Note: the PDK is modified. The flow below ran on ASAP7 with modified .lib files, in which the cells' delays, pin capacitances and power were randomly rescaled. The results are therefore not those of the original ASAP7. The other PDK files (.lef, .gds, wire RC) are unchanged.

[src/rtl/score_tracker.sv]
// Score keeper for the two-digit 7-segment display: counts rounds, saturates, and strobes display loads.
// Optional SCORE_HISCORE_EN adds high-score latching and the game-over final/high alternation.
module score_tracker #(
  parameter int MAX_SCORE   = 99,
  parameter int SHOW_CYCLES = 50000000
) (
  input  logic       clock,
  input  logic       resetn,
  input  logic       start,
  input  logic       correct,
  input  logic       wrong,
  output logic [7:0] number,
  output logic       change_score,
  output logic       playing,
  output logic       showing_high,
  output logic [7:0] high_score
);

  localparam logic [1:0] S_IDLE = 2'd0;
  localparam logic [1:0] S_PLAY = 2'd1;
  localparam logic [1:0] S_OVER = 2'd2;
  localparam logic [7:0] MAX    = 8'(MAX_SCORE);

  logic [1:0] state;
  logic [7:0] score;

`ifdef SCORE_HISCORE_EN
  localparam int          CW   = (SHOW_CYCLES > 1) ? $clog2(SHOW_CYCLES) : 1;
  localparam logic [CW-1:0] LAST = CW'(SHOW_CYCLES - 1);

  logic [CW-1:0] phase;
  logic          show_q;
  logic [7:0]    hs_q;

  assign showing_high = show_q;
  assign high_score   = hs_q;
`else
  logic unused_cfg;
  assign unused_cfg   = ^(32'(SHOW_CYCLES));
  assign showing_high = 1'b0;
  assign high_score   = 8'd0;
`endif

  assign playing = (state == S_PLAY);

  always_ff @(posedge clock) begin
    if (!resetn) begin
      state        <= S_IDLE;
      score        <= 8'd0;
      number       <= 8'd0;
      change_score <= 1'b0;
`ifdef SCORE_HISCORE_EN
      phase        <= '0;
      show_q       <= 1'b0;
      hs_q         <= 8'd0;
`endif
    end else begin
      change_score <= 1'b0;
      case (state)
        S_IDLE: begin
          if (start) begin
            score        <= 8'd0;
            number       <= 8'd0;
            change_score <= 1'b1;
            state        <= S_PLAY;
          end
        end
        S_PLAY: begin
          if (start) begin
            score        <= 8'd0;
            number       <= 8'd0;
            change_score <= 1'b1;
          end else if (wrong) begin
            // number already carries the final score, so no reload strobe
            state <= S_OVER;
`ifdef SCORE_HISCORE_EN
            phase  <= '0;
            show_q <= 1'b0;
            if (score > hs_q) hs_q <= score;
`endif
          end else if (correct && score < MAX) begin
            score        <= score + 8'd1;
            number       <= score + 8'd1;
            change_score <= 1'b1;
          end
        end
        S_OVER: begin
          if (start) begin
            score        <= 8'd0;
            number       <= 8'd0;
            change_score <= 1'b1;
            state        <= S_PLAY;
`ifdef SCORE_HISCORE_EN
            show_q       <= 1'b0;
`endif
          end
`ifdef SCORE_HISCORE_EN
          else if (phase == LAST) begin
            phase        <= '0;
            show_q       <= ~show_q;
            number       <= show_q ? score : hs_q;
            change_score <= 1'b1;
          end else begin
            phase <= phase + 1'b1;
          end
`endif
        end
        default: state <= S_IDLE;
      endcase
    end
  end

endmodule

[config.mk]
export PLATFORM = asap7
export DESIGN_NAME = score_tracker
export DESIGN_NICKNAME = d
export VERILOG_FILES = /design/src/rtl/score_tracker.sv
export SDC_FILE = /design/constraint.sdc
export NUM_CORES = 1
export LEC_CHECK = 0
export BC_NLDM_LIB_FILES = /design/modified/asap7sc7p5t_AO_RVT_FF_nldm_211120.lib /design/modified/asap7sc7p5t_INVBUF_RVT_FF_nldm_220122.lib /design/modified/asap7sc7p5t_OA_RVT_FF_nldm_211120.lib /design/modified/asap7sc7p5t_SIMPLE_RVT_FF_nldm_211120.lib /design/modified/asap7sc7p5t_SEQ_RVT_FF_nldm_220123.lib
export BUFFER_PORTS_ARGS = -buffer_cell BUFx2_ASAP7_75t_R
export CORE_ASPECT_RATIO = 1.2
export CORE_MARGIN = 1.2
export CORE_UTILIZATION = 30
export CORNER = BC
export DETAILED_ROUTE_END_ITERATION = 10
export PLACE_DENSITY_LB_ADDON = 0.3
export SYNTH_ARGS = -nofsm -noshare
export SYNTH_HDL_FRONTEND = slang
export SYNTH_SLANG_ARGS = --single-unit
export TNS_END_PERCENT = 50
[constraint.sdc]
# times in ps, capacitances in fF
create_clock -name clock -period 240 [get_ports clock]
set_input_delay 0 -clock clock [delete_from_list [all_inputs] [get_ports clock]]
set_output_delay 0 -clock clock [all_outputs]
set_load 1 [all_outputs]
[asap7_excerpts/config.mk]
# From asap7/config.mk (excerpt)
# The design's config.mk overrides what is set with ?=.
export DONT_USE_CELLS          = *x1p*_ASAP7* *xp*_ASAP7*
export DONT_USE_CELLS          += SDF* ICG*
export PLACE_DENSITY ?= 0.60
export MIN_ROUTING_LAYER       ?= M2
export MIN_CLK_ROUTING_LAYER   ?= M4
export MAX_ROUTING_LAYER       ?= M7
[asap7_excerpts/tech.lef]
# From asap7/lef/asap7_tech_1x_201209.lef (excerpt)
LAYER M1
  TYPE ROUTING ;
  DIRECTION VERTICAL ;
  PITCH 0.036 ;
  WIDTH 0.018 ;
END M1
LAYER M2
  TYPE ROUTING ;
  DIRECTION HORIZONTAL ;
  WIDTH 0.018 ;
  PITCH 0.045 0.036 ;
END M2
LAYER M3
  TYPE ROUTING ;
  DIRECTION VERTICAL ;
  PITCH 0.036 ;
  WIDTH 0.018 ;
END M3
LAYER M4
  TYPE ROUTING ;
  DIRECTION HORIZONTAL ;
  PITCH 0.048 ;
  WIDTH 0.024 ;
END M4
LAYER M5
  TYPE ROUTING ;
  DIRECTION VERTICAL ;
  PITCH 0.048 ;
  WIDTH 0.024 ;
END M5
LAYER M6
  TYPE ROUTING ;
  DIRECTION HORIZONTAL ;
  PITCH 0.064 ;
  WIDTH 0.032 ;
END M6
LAYER M7
  TYPE ROUTING ;
  DIRECTION VERTICAL ;
  PITCH 0.064 ;
  WIDTH 0.032 ;
  TYPE ROUTING ;
  DIRECTION VERTICAL ;
END M7
# From asap7/lef/asap7sc7p5t_28_R_1x_220121a.lef (excerpt)
SITE asap7sc7p5t
  CLASS CORE ;
  SIZE 0.054 BY 0.270 ;
END asap7sc7p5t
[asap7_excerpts/setRC.tcl]
# From asap7/setRC.tcl (excerpt)
# kohm/um and fF/um, for estimates until the routed wires are extracted.
set_layer_rc -layer M2 -resistance 4.62311E-02 -capacitance 1.84542E-01
set_layer_rc -layer M3 -resistance 3.63251E-02 -capacitance 1.53955E-01
set_layer_rc -layer M4 -resistance 2.03083E-02 -capacitance 1.89434E-01
set_layer_rc -layer M5 -resistance 1.93005E-02 -capacitance 1.71593E-01
set_layer_rc -layer M6 -resistance 1.18619E-02 -capacitance 1.76146E-01
set_layer_rc -layer M7 -resistance 1.25311E-02 -capacitance 1.47030E-01
set_wire_rc -signal -resistance 3.23151E-02 -capacitance 1.73323E-01
set_wire_rc -clock -resistance 5.13971E-02 -capacitance 1.44549E-01
[asap7_excerpts/modified/cells.lib]
/* modified .lib: these are not the original PDK's values */
/* An excerpt, not the whole library; the values are the modified ones that the flow read. Cells:
   for some kinds of gate, the type with the most instances after synthesis of run 1. Some cells of
   the worst setup path after synthesis of run 1 are included. Delay tables are given for some arcs
   of that path, cut to the rows and columns near its slews and loads. Where several tables fit an
   arc's edges, the slowest sets its delay; tables that set no delay on this path are left out. The
   other tables are samples, cut to their first index points. Units and nominal conditions, the same
   in each file, are given once. Other cells, attributes and tables are omitted. */
/* /design/modified/asap7sc7p5t_AO_RVT_FF_nldm_211120.lib (modified) */
library (asap7sc7p5t_AO_RVT_FF_nldm_211120) {
  delay_model : table_lookup;
  capacitive_load_unit (1,ff);
  leakage_power_unit : "1pW";
  time_unit : "1ps";
  voltage_unit : "1V";
  nom_voltage : 0.77;
  lu_table_template (delay_template_7x7_x1) {
    variable_1 : input_net_transition;
    variable_2 : total_output_net_capacitance;
  }
  cell (AO21x1_ASAP7_75t_R) {
    area : 0.08748;
    leakage_power () {
      value : 45.1083;
    }
    pin (Y) {
      direction : output;
      function : "(A1 * A2) + (B)";
      max_capacitance : 46.08;
    }
    pin (A1) {
      direction : input;
      capacitance : 0.657208;
    }
    pin (A2) {
      direction : input;
      capacitance : 0.672223;
    }
    pin (B) {
      direction : input;
      capacitance : 0.672531;
    }
  }
  cell (AO32x2_ASAP7_75t_R) {
    area : 0.13122;
    pin (Y) {
      direction : output;
      function : "(A1 * A2 * A3) + (B1 * B2)";
      max_capacitance : 92.16;
      timing () {
        related_pin : "A3";
        timing_sense : positive_unate;
        timing_type : combinational;
        when : "(A1 * A2 * !B1 * !B2)";
        cell_rise (delay_template_7x7_x1) {
          index_1 ("10, 20, 40");
          index_2 ("1.44, 2.88");
          values ( \
            "31.3953, 35.548", \
            "33.3043, 37.4502", \
            "36.323, 40.5168" \
          );
        }
      }
    }
    pin (A1) {
      direction : input;
      capacitance : 0.595637;
    }
    pin (A2) {
      direction : input;
      capacitance : 0.497717;
    }
    pin (A3) {
      direction : input;
      capacitance : 0.548248;
    }
    pin (B1) {
      direction : input;
      capacitance : 0.516601;
    }
    pin (B2) {
      direction : input;
      capacitance : 0.470249;
    }
  }
  cell (AOI22x1_ASAP7_75t_R) {
    area : 0.1458;
    pin (Y) {
      direction : output;
      function : "(!A1 * !B1) + (!A1 * !B2) + (!A2 * !B1) + (!A2 * !B2)";
      max_capacitance : 46.08;
      timing () {
        related_pin : "B2";
        timing_sense : negative_unate;
        timing_type : combinational;
        when : "(!A1 * A2 * B1)";
        cell_rise (delay_template_7x7_x1) {
          index_1 ("5, 10");
          index_2 ("0.72, 1.44");
          values ( \
            "12.7059, 15.4741", \
            "14.3334, 17.1156" \
          );
        }
      }
    }
    pin (A1) {
      direction : input;
      capacitance : 1.27084;
    }
    pin (A2) {
      direction : input;
      capacitance : 1.41506;
    }
    pin (B1) {
      direction : input;
      capacitance : 1.16938;
    }
    pin (B2) {
      direction : input;
      capacitance : 1.32347;
    }
  }
}
/* /design/modified/asap7sc7p5t_INVBUF_RVT_FF_nldm_220122.lib (modified) */
library (asap7sc7p5t_INVBUF_RVT_FF_nldm_211120) {
  lu_table_template (delay_template_7x7_x1) {
    variable_1 : input_net_transition;
    variable_2 : total_output_net_capacitance;
  }
  power_lut_template (power_template_7x7_x1) {
    variable_1 : input_transition_time;
    variable_2 : total_output_net_capacitance;
  }
  cell (BUFx2_ASAP7_75t_R) {
    area : 0.0729;
    leakage_power () {
      value : 47.8382;
    }
    pin (Y) {
      direction : output;
      function : "A";
      max_capacitance : 92.16;
      timing () {
        related_pin : "A";
        timing_sense : positive_unate;
        timing_type : combinational;
        cell_rise (delay_template_7x7_x1) {
          index_1 ("5, 10");
          index_2 ("1.44, 2.88");
          values ( \
            "11.293, 13.3283", \
            "12.65, 14.6801" \
          );
        }
      }
      internal_power () {
        related_pin : "A";
        rise_power (power_template_7x7_x1) {
          index_1 ("5, 10");
          index_2 ("1.44, 2.88");
          values ( \
            "0.173486, 0.181404", \
            "0.168294, 0.175187" \
          );
        }
      }
    }
    pin (A) {
      direction : input;
      capacitance : 0.784777;
    }
  }
  cell (INVx1_ASAP7_75t_R) {
    area : 0.04374;
    leakage_power () {
      value : 31.3116;
    }
    pin (Y) {
      direction : output;
      function : "!A";
      max_capacitance : 46.08;
      timing () {
        related_pin : "A";
        timing_sense : negative_unate;
        timing_type : combinational;
        cell_rise (delay_template_7x7_x1) {
          index_1 ("5, 10");
          index_2 ("0.72, 1.44");
          values ( \
            "7.72209, 10.6583", \
            "9.9196, 13.1586" \
          );
        }
      }
    }
    pin (A) {
      direction : input;
      capacitance : 0.943528;
    }
  }
}
/* /design/modified/asap7sc7p5t_OA_RVT_FF_nldm_211120.lib (modified) */
library (asap7sc7p5t_OA_RVT_FF_nldm_211120) {
  lu_table_template (delay_template_7x7_x1) {
    variable_1 : input_net_transition;
    variable_2 : total_output_net_capacitance;
  }
  cell (OA211x2_ASAP7_75t_R) {
    area : 0.11664;
    leakage_power () {
      value : 108.771;
    }
    pin (Y) {
      direction : output;
      function : "(A1 * B * C) + (A2 * B * C)";
      max_capacitance : 92.16;
      timing () {
        related_pin : "A2";
        timing_sense : positive_unate;
        timing_type : combinational;
        cell_fall (delay_template_7x7_x1) {
          index_1 ("20, 40");
          index_2 ("1.44, 2.88, 5.76");
          values ( \
            "23.6889, 26.1688, 30.1754", \
            "28.7068, 31.1664, 35.1938" \
          );
        }
      }
    }
    pin (A1) {
      direction : input;
      capacitance : 0.573636;
    }
    pin (A2) {
      direction : input;
      capacitance : 0.604644;
    }
    pin (B) {
      direction : input;
      capacitance : 0.463238;
    }
    pin (C) {
      direction : input;
      capacitance : 0.474097;
    }
  }
}
/* /design/modified/asap7sc7p5t_SIMPLE_RVT_FF_nldm_211120.lib (modified) */
library (asap7sc7p5t_SIMPLE_RVT_FF_nldm_250407) {
  lu_table_template (delay_template_7x7) {
    variable_1 : input_net_transition;
    variable_2 : total_output_net_capacitance;
  }
  power_lut_template (power_template_7x7) {
    variable_1 : input_transition_time;
    variable_2 : total_output_net_capacitance;
  }
  cell (AND2x4_ASAP7_75t_R) {
    area : 0.1458;
    pin (Y) {
      direction : output;
      function : "(A * B)";
      max_capacitance : 184.32;
      timing () {
        related_pin : "B";
        timing_sense : positive_unate;
        timing_type : combinational;
        cell_fall (delay_template_7x7) {
          index_1 ("10, 20, 40");
          index_2 ("2.88, 5.76");
          values ( \
            "15.3603, 17.6218", \
            "18.549, 20.8102", \
            "23.3034, 25.6881" \
          );
        }
      }
    }
    pin (A) {
      direction : input;
      capacitance : 1.3201;
    }
    pin (B) {
      direction : input;
      capacitance : 1.27214;
    }
  }
  cell (AND3x1_ASAP7_75t_R) {
    area : 0.08748;
    cell_leakage_power : 33.5308;
    leakage_power () {
      value : 33.5308;
    }
    pin (Y) {
      direction : output;
      function : "(A * B * C)";
      max_capacitance : 46.08;
      internal_power () {
        related_pin : "C";
        rise_power (power_template_7x7) {
          index_1 ("5, 10");
          index_2 ("0.72, 1.44");
          values ( \
            "0.253487, 0.260371", \
            "0.246013, 0.252823" \
          );
        }
      }
    }
    pin (A) {
      direction : input;
      capacitance : 0.764387;
    }
    pin (B) {
      direction : input;
      capacitance : 0.716563;
    }
    pin (C) {
      direction : input;
      capacitance : 0.755138;
    }
  }
  cell (NAND2x1_ASAP7_75t_R) {
    area : 0.08748;
    cell_leakage_power : 50.3857;
    leakage_power () {
      value : 50.3857;
    }
    pin (Y) {
      direction : output;
      function : "(!A) + (!B)";
      max_capacitance : 46.08;
      timing () {
        related_pin : "A";
        timing_sense : negative_unate;
        timing_type : combinational;
        cell_rise (delay_template_7x7) {
          index_1 ("5, 10");
          index_2 ("0.72, 1.44");
          values ( \
            "7.44474, 9.36691", \
            "9.01822, 10.9519" \
          );
        }
      }
    }
    pin (A) {
      direction : input;
      capacitance : 1.33794;
    }
    pin (B) {
      direction : input;
      capacitance : 1.33988;
    }
  }
  cell (NOR2x1_ASAP7_75t_R) {
    area : 0.08748;
    cell_leakage_power : 27.065;
    leakage_power () {
      value : 27.065;
    }
    pin (Y) {
      direction : output;
      function : "(!A * !B)";
      max_capacitance : 46.08;
      timing () {
        related_pin : "A";
        timing_sense : negative_unate;
        timing_type : combinational;
        cell_rise (delay_template_7x7) {
          index_1 ("5, 10, 20");
          index_2 ("0.72, 1.44");
          values ( \
            "6.52121, 8.33682", \
            "7.69256, 9.56612", \
            "9.20163, 11.4354" \
          );
        }
      }
    }
    pin (A) {
      direction : input;
      capacitance : 1.28554;
    }
    pin (B) {
      direction : input;
      capacitance : 1.30294;
    }
  }
  cell (OR3x1_ASAP7_75t_R) {
    area : 0.08748;
    cell_leakage_power : 53.1489;
    leakage_power () {
      value : 53.1489;
    }
    pin (Y) {
      direction : output;
      function : "(A) + (B) + (C)";
      max_capacitance : 46.08;
    }
    pin (A) {
      direction : input;
      capacitance : 0.83673;
    }
    pin (B) {
      direction : input;
      capacitance : 0.784879;
    }
    pin (C) {
      direction : input;
      capacitance : 0.827223;
    }
  }
  cell (OR4x2_ASAP7_75t_R) {
    area : 0.11664;
    pin (Y) {
      direction : output;
      function : "(A) + (B) + (C) + (D)";
      max_capacitance : 92.16;
      timing () {
        related_pin : "D";
        timing_sense : positive_unate;
        timing_type : combinational;
        cell_fall (delay_template_7x7) {
          index_1 ("5, 10");
          index_2 ("2.88, 5.76, 11.52");
          values ( \
            "30.3482, 34.911, 42.382", \
            "31.0496, 35.6086, 43.079" \
          );
        }
      }
    }
    pin (A) {
      direction : input;
      capacitance : 0.8409;
    }
    pin (B) {
      direction : input;
      capacitance : 0.785882;
    }
    pin (C) {
      direction : input;
      capacitance : 0.782954;
    }
    pin (D) {
      direction : input;
      capacitance : 0.806035;
    }
  }
  cell (TIELOx1_ASAP7_75t_R) {
    area : 0.04374;
    cell_leakage_power : 1.14819;
    leakage_power () {
      value : 1.14819;
    }
    pin (L) {
      direction : output;
      function : "0";
    }
  }
}
/* /design/modified/asap7sc7p5t_SEQ_RVT_FF_nldm_220123.lib (modified) */
library (asap7sc7p5t_SEQ_RVT_FF_nldm_220123) {
  lu_table_template (delay_template_7x7) {
    variable_1 : input_net_transition;
    variable_2 : total_output_net_capacitance;
  }
  power_lut_template (passive_power_template_7x1) {
    variable_1 : input_transition_time;
  }
  cell (DFFHQNx1_ASAP7_75t_R) {
    area : 0.2916;
    leakage_power () {
      value : 94.9397;
    }
    pin (QN) {
      direction : output;
      function : "IQN";
      max_capacitance : 46.08;
      timing () {
        related_pin : "CLK";
        timing_sense : non_unate;
        timing_type : rising_edge;
        cell_fall (delay_template_7x7) {
          index_1 ("5, 10");
          index_2 ("1.44, 2.88, 5.76");
          values ( \
            "31.1364, 36.162, 43.8702", \
            "32.4659, 37.4926, 45.2" \
          );
        }
      }
    }
    pin (CLK) {
      direction : input;
      capacitance : 0.480249;
      internal_power () {
        when : "(!D * !QN)";
        fall_power (passive_power_template_7x1) {
          index_1 ("5, 10");
          values ( \
            "0.481759, 0.47787" \
          );
        }
      }
    }
    pin (D) {
      direction : input;
      capacitance : 0.571642;
    }
    ff (IQN,IQNN) {
      clocked_on : "CLK";
      next_state : "!D";
    }
  }
}
Results with the modified .lib:
# --- The excerpt's cells in the synthesized netlist of run 1 ---
synth_cells_by_type:
  columns: ["lib_cell", "count", "area_um2"]
  rows:
  - ["DFFHQNx1", 11, 3.208]
  - ["BUFx2", 10, 0.729]
  - ["INVx1", 10, 0.437]
  - ["AND3x1", 8, 0.700]
  - ["OA211x2", 6, 0.700]
  - ["AO21x1", 5, 0.437]
  - ["OR3x1", 3, 0.262]
  - ["AND2x4", 2, 0.292]
  - ["NAND2x1", 2, 0.175]
  - ["NOR2x1", 2, 0.175]
  - ["AOI22x1", 1, 0.146]
  - ["AO32x2", 1, 0.131]
  - ["OR4x2", 1, 0.117]
  - ["TIELOx1", 1, 0.044]
  - ["other types (11)", 21, 2.304]
  - ["all cells", 84, 9.856]

# --- Cell delays on the worst setup path before layout of run 1 ---
# OpenSTA, ideal clock, no wires.
synth_launch:
  kind: "register -> register"
  launch_clock_arrival_ps: 0.0
synth_path_arcs:
  columns: ["lib_cell", "pins", "edges", "in_slew_ps", "fanout", "load_fF", "arc_delay_ps"]
  rows:
  - ["DFFHQNx1", "CLK -> QN", "rise -> fall", 0.0, 5, 5.23, 41.1]
  - ["OA211x2", "A2 -> Y", "fall -> fall", 31.1, 1, 0.81, 25.4]
  - ["OR4x2", "D -> Y", "fall -> fall", 8.6, 3, 3.28, 31.5]
  - ["AND2x4", "B -> Y", "fall -> fall", 14.9, 6, 4.59, 18.3]
  - ["AOI22x1", "B2 -> Y", "fall -> rise", 9.4, 2, 1.21, 16.0]
  - ["AO32x2", "A3 -> Y", "rise -> rise", 22.3, 1, 0.57, 31.1]
synth_path_end:
  arrival_ps: 163.4
  required_ps: 227.2
  path_slack_ps: 63.7

Results with the modified .lib:
==> flow_metrics.tcl, run 1 <==
set metrics [dict create \
    status "completed" \
    track_usage_pct 4.38 \
    dieArea_um2 66.2 \
    setup-tns-final_ps 0 \
    slew_headroom_pct 83.8 \
    htreeDepth 1 \
    ir_worst_vdd_uv 2850 \
    required_ps 260 \
    grt.overflow.total 0 \
    worstMarginPinSlew_ps 51.8 \
    dp_hpwl_um 176 \
    seq_area_frac_synth_pct 32.5 \
    finalInstanceArea_um2 12.1 \
    cts-resized-gates 0 \
    gr-usage-m3_pct 7.28 \
    yosysTopAreaCell "DFFHQNx1" \
    yosysTopAreaCellShare_pct 32.5 \
    drt_iter0_drc 41 \
    ys_ff_latch 11 \
    drive_above_1_share_pct 43.6 \
    hold_path.class "input port to flip-flop" \
    routed_via_density 5.51 \
    netlist_area_um2 9.86 \
    drt-pass1-iter-count 4 \
    drc 0 \
    synthTopCellsByArea "DFFHQNx1, BUFx2, AND3x1" \
    crit_fanout 6 \
    min_period_ps 181 \
    dieWidth_um 7.63 \
    wl_per_cell_um 1.52 \
    fin_nets 107 \
    io_pins 24 \
    finalWeightedCongestion 0.455 \
    synth-main-ff-cell "DFFHQNx1" \
    grt_pass1_vias 763 \
    post-route-period-util_pct 75.3 \
    n_antenna_cell 0 \
    synthTopCellsByCount "DFFHQNx1, BUFx2, INVx1" \
    fmax_mhz 5530 \
    grtUsagem2_pct 9.94 \
    async_reset_ff_share_pct 0 \
    setup_viol 0 \
    arrival_ps 201 \
    holdBufCountCts 1 \
    p_leak_uw 0.00461 \
    gr-usage-m4_pct 2.05 \
    rsz0062_at_grt "false" \
    place_area_um2 11.8 \
    cts_tree "done" \
    maxCapViolCount 0 \
    insertion_delay_ps 27 \
    cts_buffers 3 \
    synth.most_common_cell "DFFHQNx1" \
    antenna_left 0 \
    num_vias 799 \
    final_hold_viol_count 0 \
    start_util_pct 32.0 \
    postCtsSetupBuffers 0 \
    end_kind "flip-flop" \
    clk_path_buf_depth 2 \
    ys_types 25 \
    place_ws_ps 58.0 \
    area.growth.synth_to_final_pct 23.2 \
    grt-busiest-layer "M2" \
    portBuffers 14 \
    power_density_nw_per_um2 8880 \
    coreArea_um2 30.8 \
    num_rows 22 \
    grt_max_degree 14 \
    clkSinkCount 11 \
    fin_skew_ps 1.61 \
    crit_type "flip-flop to flip-flop" \
    avgSynthCellArea_um2 0.117 \
    drv_slew 0 \
    syn_inst 84 \
    setup_slack_ps 59.3 \
    start_kind "flip-flop" \
    grt_pass1_wl_um 365 \
    clkTransAtPathRegs_ps 14 \
    chipHeight_um 8.68 \
    yosysWarningCount 1 \
    ctsRootBufferMaster "BUFx2" \
    wl_um 220 \
]
-- cell families after synthesis --
kind of cell / Yosys count / synth area share [%]
AOI/OAI and AO/OA: 20 / 24.3
buffers and inverters: 24 / 14.3
DFF: 11 / 32.5
other: 1 / 0.444
and+or+nand+nor: 28 / 28.4
-- routing by layer --
metal  routed length, um  vias up
M2                    91      406
M4                    22       17
M3                    92       63
M5                    14        0
M1                     -      313
M7                     0        -
M6                     0        0
-- cell type report --
cell class | instances | area [um2]
tap | 44 | 1.28
multi-input combinational | 48 | 5.19
tie | 9 | 0.394
inverter | 14 | 0.685
clock buffer | 4 | 0.292
sequential | 11 | 3.21
fill | 168 | 18.6
timing repair buffer | 15 | 1.09
-- where the power goes --
part,internal (uW),switching [uW]
sequential,46.6,1.36
combinational,6.18,12.0
clock,17.1,24.7
-- stage by stage --
stage / util (%) / total power, uW / cells / hold slack, ps
2_1_floorplan: - / 65.0 / 92 / 9.56
3_3_place_gp: 38.3 / 67.1 / 140 / 25.0
3_5_place_dp: 38.3 / 67.0 / 140 / 24.7
4_1_cts: 39.4 / 108 / 145 / 0.866
5_1_grt: 39.4 / 112 / 145 / 0.514
6_report: 39.4 / 108 / 145 / 0.457
-- cells in the final DEF, fill, tap and decap left out, drive strengths merged --
cell / count
OA31: 2
OR4: 1
OA211: 6
NOR2: 2
AOI21: 2
AO21: 6
AND4: 6
TIELO: 9
AND3: 8
OR2: 1
OA21: 2
NAND2: 2
BUF: 19
INV: 14
AND2: 3
OR3: 3
DFFHQN: 11
AND5: 2
AOI22: 1
AO32: 1
-- sequential cells by signal, indices dropped and copies added (netlist names) --
| signal | cells |
|---|---|
| score | 8 |
| change_score | 1 |
| state | 2 |
-- critical path, cell delays in order (launching register included) --
cell and delay, ps:
DFFHQNx1 41, OA211x2 30, OR4x2 32, AND2x4 19
AOI22x1 17, AO32x2 32
-- worst paths after layout --
path,startpoint,end,slack (ps),cells past startpoint
worst max-delay path,score[3],score[0],59,5
worst min register to register,score[7],score[7],50,2
worst max register to register,score[3],score[0],59,5
worst min-delay path,start,state[0],0.5,2
Power figures use the tool's default switching activity.
==> inputs of run 2 (changes only) <==
==> constraint.sdc (replaced) <==
# times in ps, capacitances in fF
create_clock -name clock -period 150 [get_ports clock]
set_input_delay 0 -clock clock [delete_from_list [all_inputs] [get_ports clock]]
set_output_delay 0 -clock clock [all_outputs]
set_load 1 [all_outputs]
Results with the modified .lib:
==> flow_metrics.tcl, run 2 (synthesized netlist as in run 1, its figures left out) <==
set metrics [dict create \
    status "finished with violations" \
    failed_checks "negative setup slack" \
    finalInstanceArea_um2 14.1 \
    worstMarginPinSlew_ps 33.1 \
    min_period_ps 165 \
    drive_above_1_share_pct 57.5 \
    dieArea_um2 66.2 \
    cts_buffers 3 \
    num_rows 22 \
    track_usage_pct 4.36 \
    hold_path.class "input port to flip-flop" \
    wl_m2_um 95 \
    start_util_pct 32.0 \
    ctsRootBufferMaster "BUFx2" \
    largest_register_ffs 8 \
    drv_slew 0 \
    crit_fanout 5 \
    insertion_delay_ps 27 \
    io_pins 24 \
    setup_slack_ps -15.0 \
    chipHeight_um 8.68 \
    ir_worst_vdd_uv 8890 \
    dieWidth_um 7.63 \
    clk_path_buf_depth 2 \
    fin_skew_ps 1.84 \
    place_area_um2 13.4 \
    routed_via_density 5.33 \
    grt_pass1_wl_um 364 \
    num_vias 874 \
    n_fill_cell 166 \
    grt_max_degree 14 \
    p_leak_uw 0.00608 \
    start_kind "flip-flop" \
    fmax_mhz 6060 \
    drt-pass1-iter-count 3 \
    power_density_nw_per_um2 12700 \
    antenna_left 0 \
    top_register "score" \
    n_antenna_cell 0 \
    portBuffers 14 \
    dp_hpwl_um 196 \
    wl_m4_um 24 \
    arrival_ps 184 \
    clkSinkCount 11 \
    layout_common_cells "BUFx2, BUFx3, DFFHQNx1" \
    dpl.cell_count 158 \
    reg_top3 "score: 8 flops, state: 2 flops, change_score: 1 flops" \
    final_core_util_pct 45.8 \
    crit_type "flip-flop to flip-flop" \
    grt.overflow.total 0 \
    rsz0062_at_grt "true" \
    drt_iter0_drc 25 \
    coreArea_um2 30.8 \
    wl_um 238 \
    place_ws_ps -16.1 \
    dr_wl_m3_um 109 \
    post-route-period-util_pct 110 \
    slew_headroom_pct 89.7 \
    cts_tree "done" \
    end_kind "flip-flop" \
    final_hold_viol_count 0 \
    setup_viol 6 \
    required_ps 169 \
    clkTransAtPathRegs_ps 15 \
    drc 0 \
    maxCapViolCount 0 \
    hold_slack_ps 1.19 \
    htreeDepth 1 \
    wl_per_cell_um 1.45 \
    final_cell_count_no_fill 164 \
    area.growth.synth_to_final_pct 43.2 \
    fin_nets 126 \
    finalWeightedCongestion 0.450 \
    grt_pass1_vias 826 \
]
run 2: path summary, 6_finish.rpt:
path              slack [ps]  cells past startpoint        to  startpoint
setup / recovery         -15                      5  score[0]    score[3]
hold / removal             1                      2  state[0]       start
setup reg to reg         -15                      5  score[0]    score[3]
hold reg to reg           51                      2  score[7]    score[7]
run 2: timing repair:
item	CTS	global route
setup buffers	0	1
endpoints found under the setup margin	7	9
hold buffers	1	0
hold endpoints to repair	4	0
pin swaps	7	0
gates resized for setup	4	2
run 2: critical path: stages (launching register included):
cell and delay [ps]:
DFFHQNx1 34, OA211x2 26, OR4x2 28, AND2x4 18
AOI22x1 17, AO32x2 32
run 2: report_power, final:
group	leakage (uW)	switching (uW)	total, uW	internal (uW)
Clock	0.0000957	40.5	67.8	27.3
Sequential	0.00117	1.62	76.2	74.5
Combinational	0.00482	21.5	34.7	13.2
run 2: per-layer routing:
metal,track usage (%),up-vias,share of wire [%]
M1,-,351,-
M2,9.73,456,40
M3,8.16,56,46
M4,1.74,11,10
M5,1.68,0,3.8
M6,0,0,0
M7,0,-,0
run 2: stage by stage:
stage | power [uW] | setup TNS, ps
global placement | 112 | -92.6
finish | 179 | -57.9
global route | 184 | -77.9
CTS | 178 | -63.9
detailed placement | 112 | -95.9
floorplan | 104 | -103
run 2: layout make-up:
class / count / area [um2] / share of cell area (%)
Tap cell: 44 / 1.28 / 9.09
Multi-Input combinational cell: 48 / 5.42 / 38.4
Timing Repair Buffer: 34 / 2.76 / 19.5
Sequential cell: 11 / 3.22 / 22.8
Tie cell: 9 / 0.394 / 2.79
Inverter: 14 / 0.744 / 5.27
Clock buffer: 4 / 0.292 / 2.07
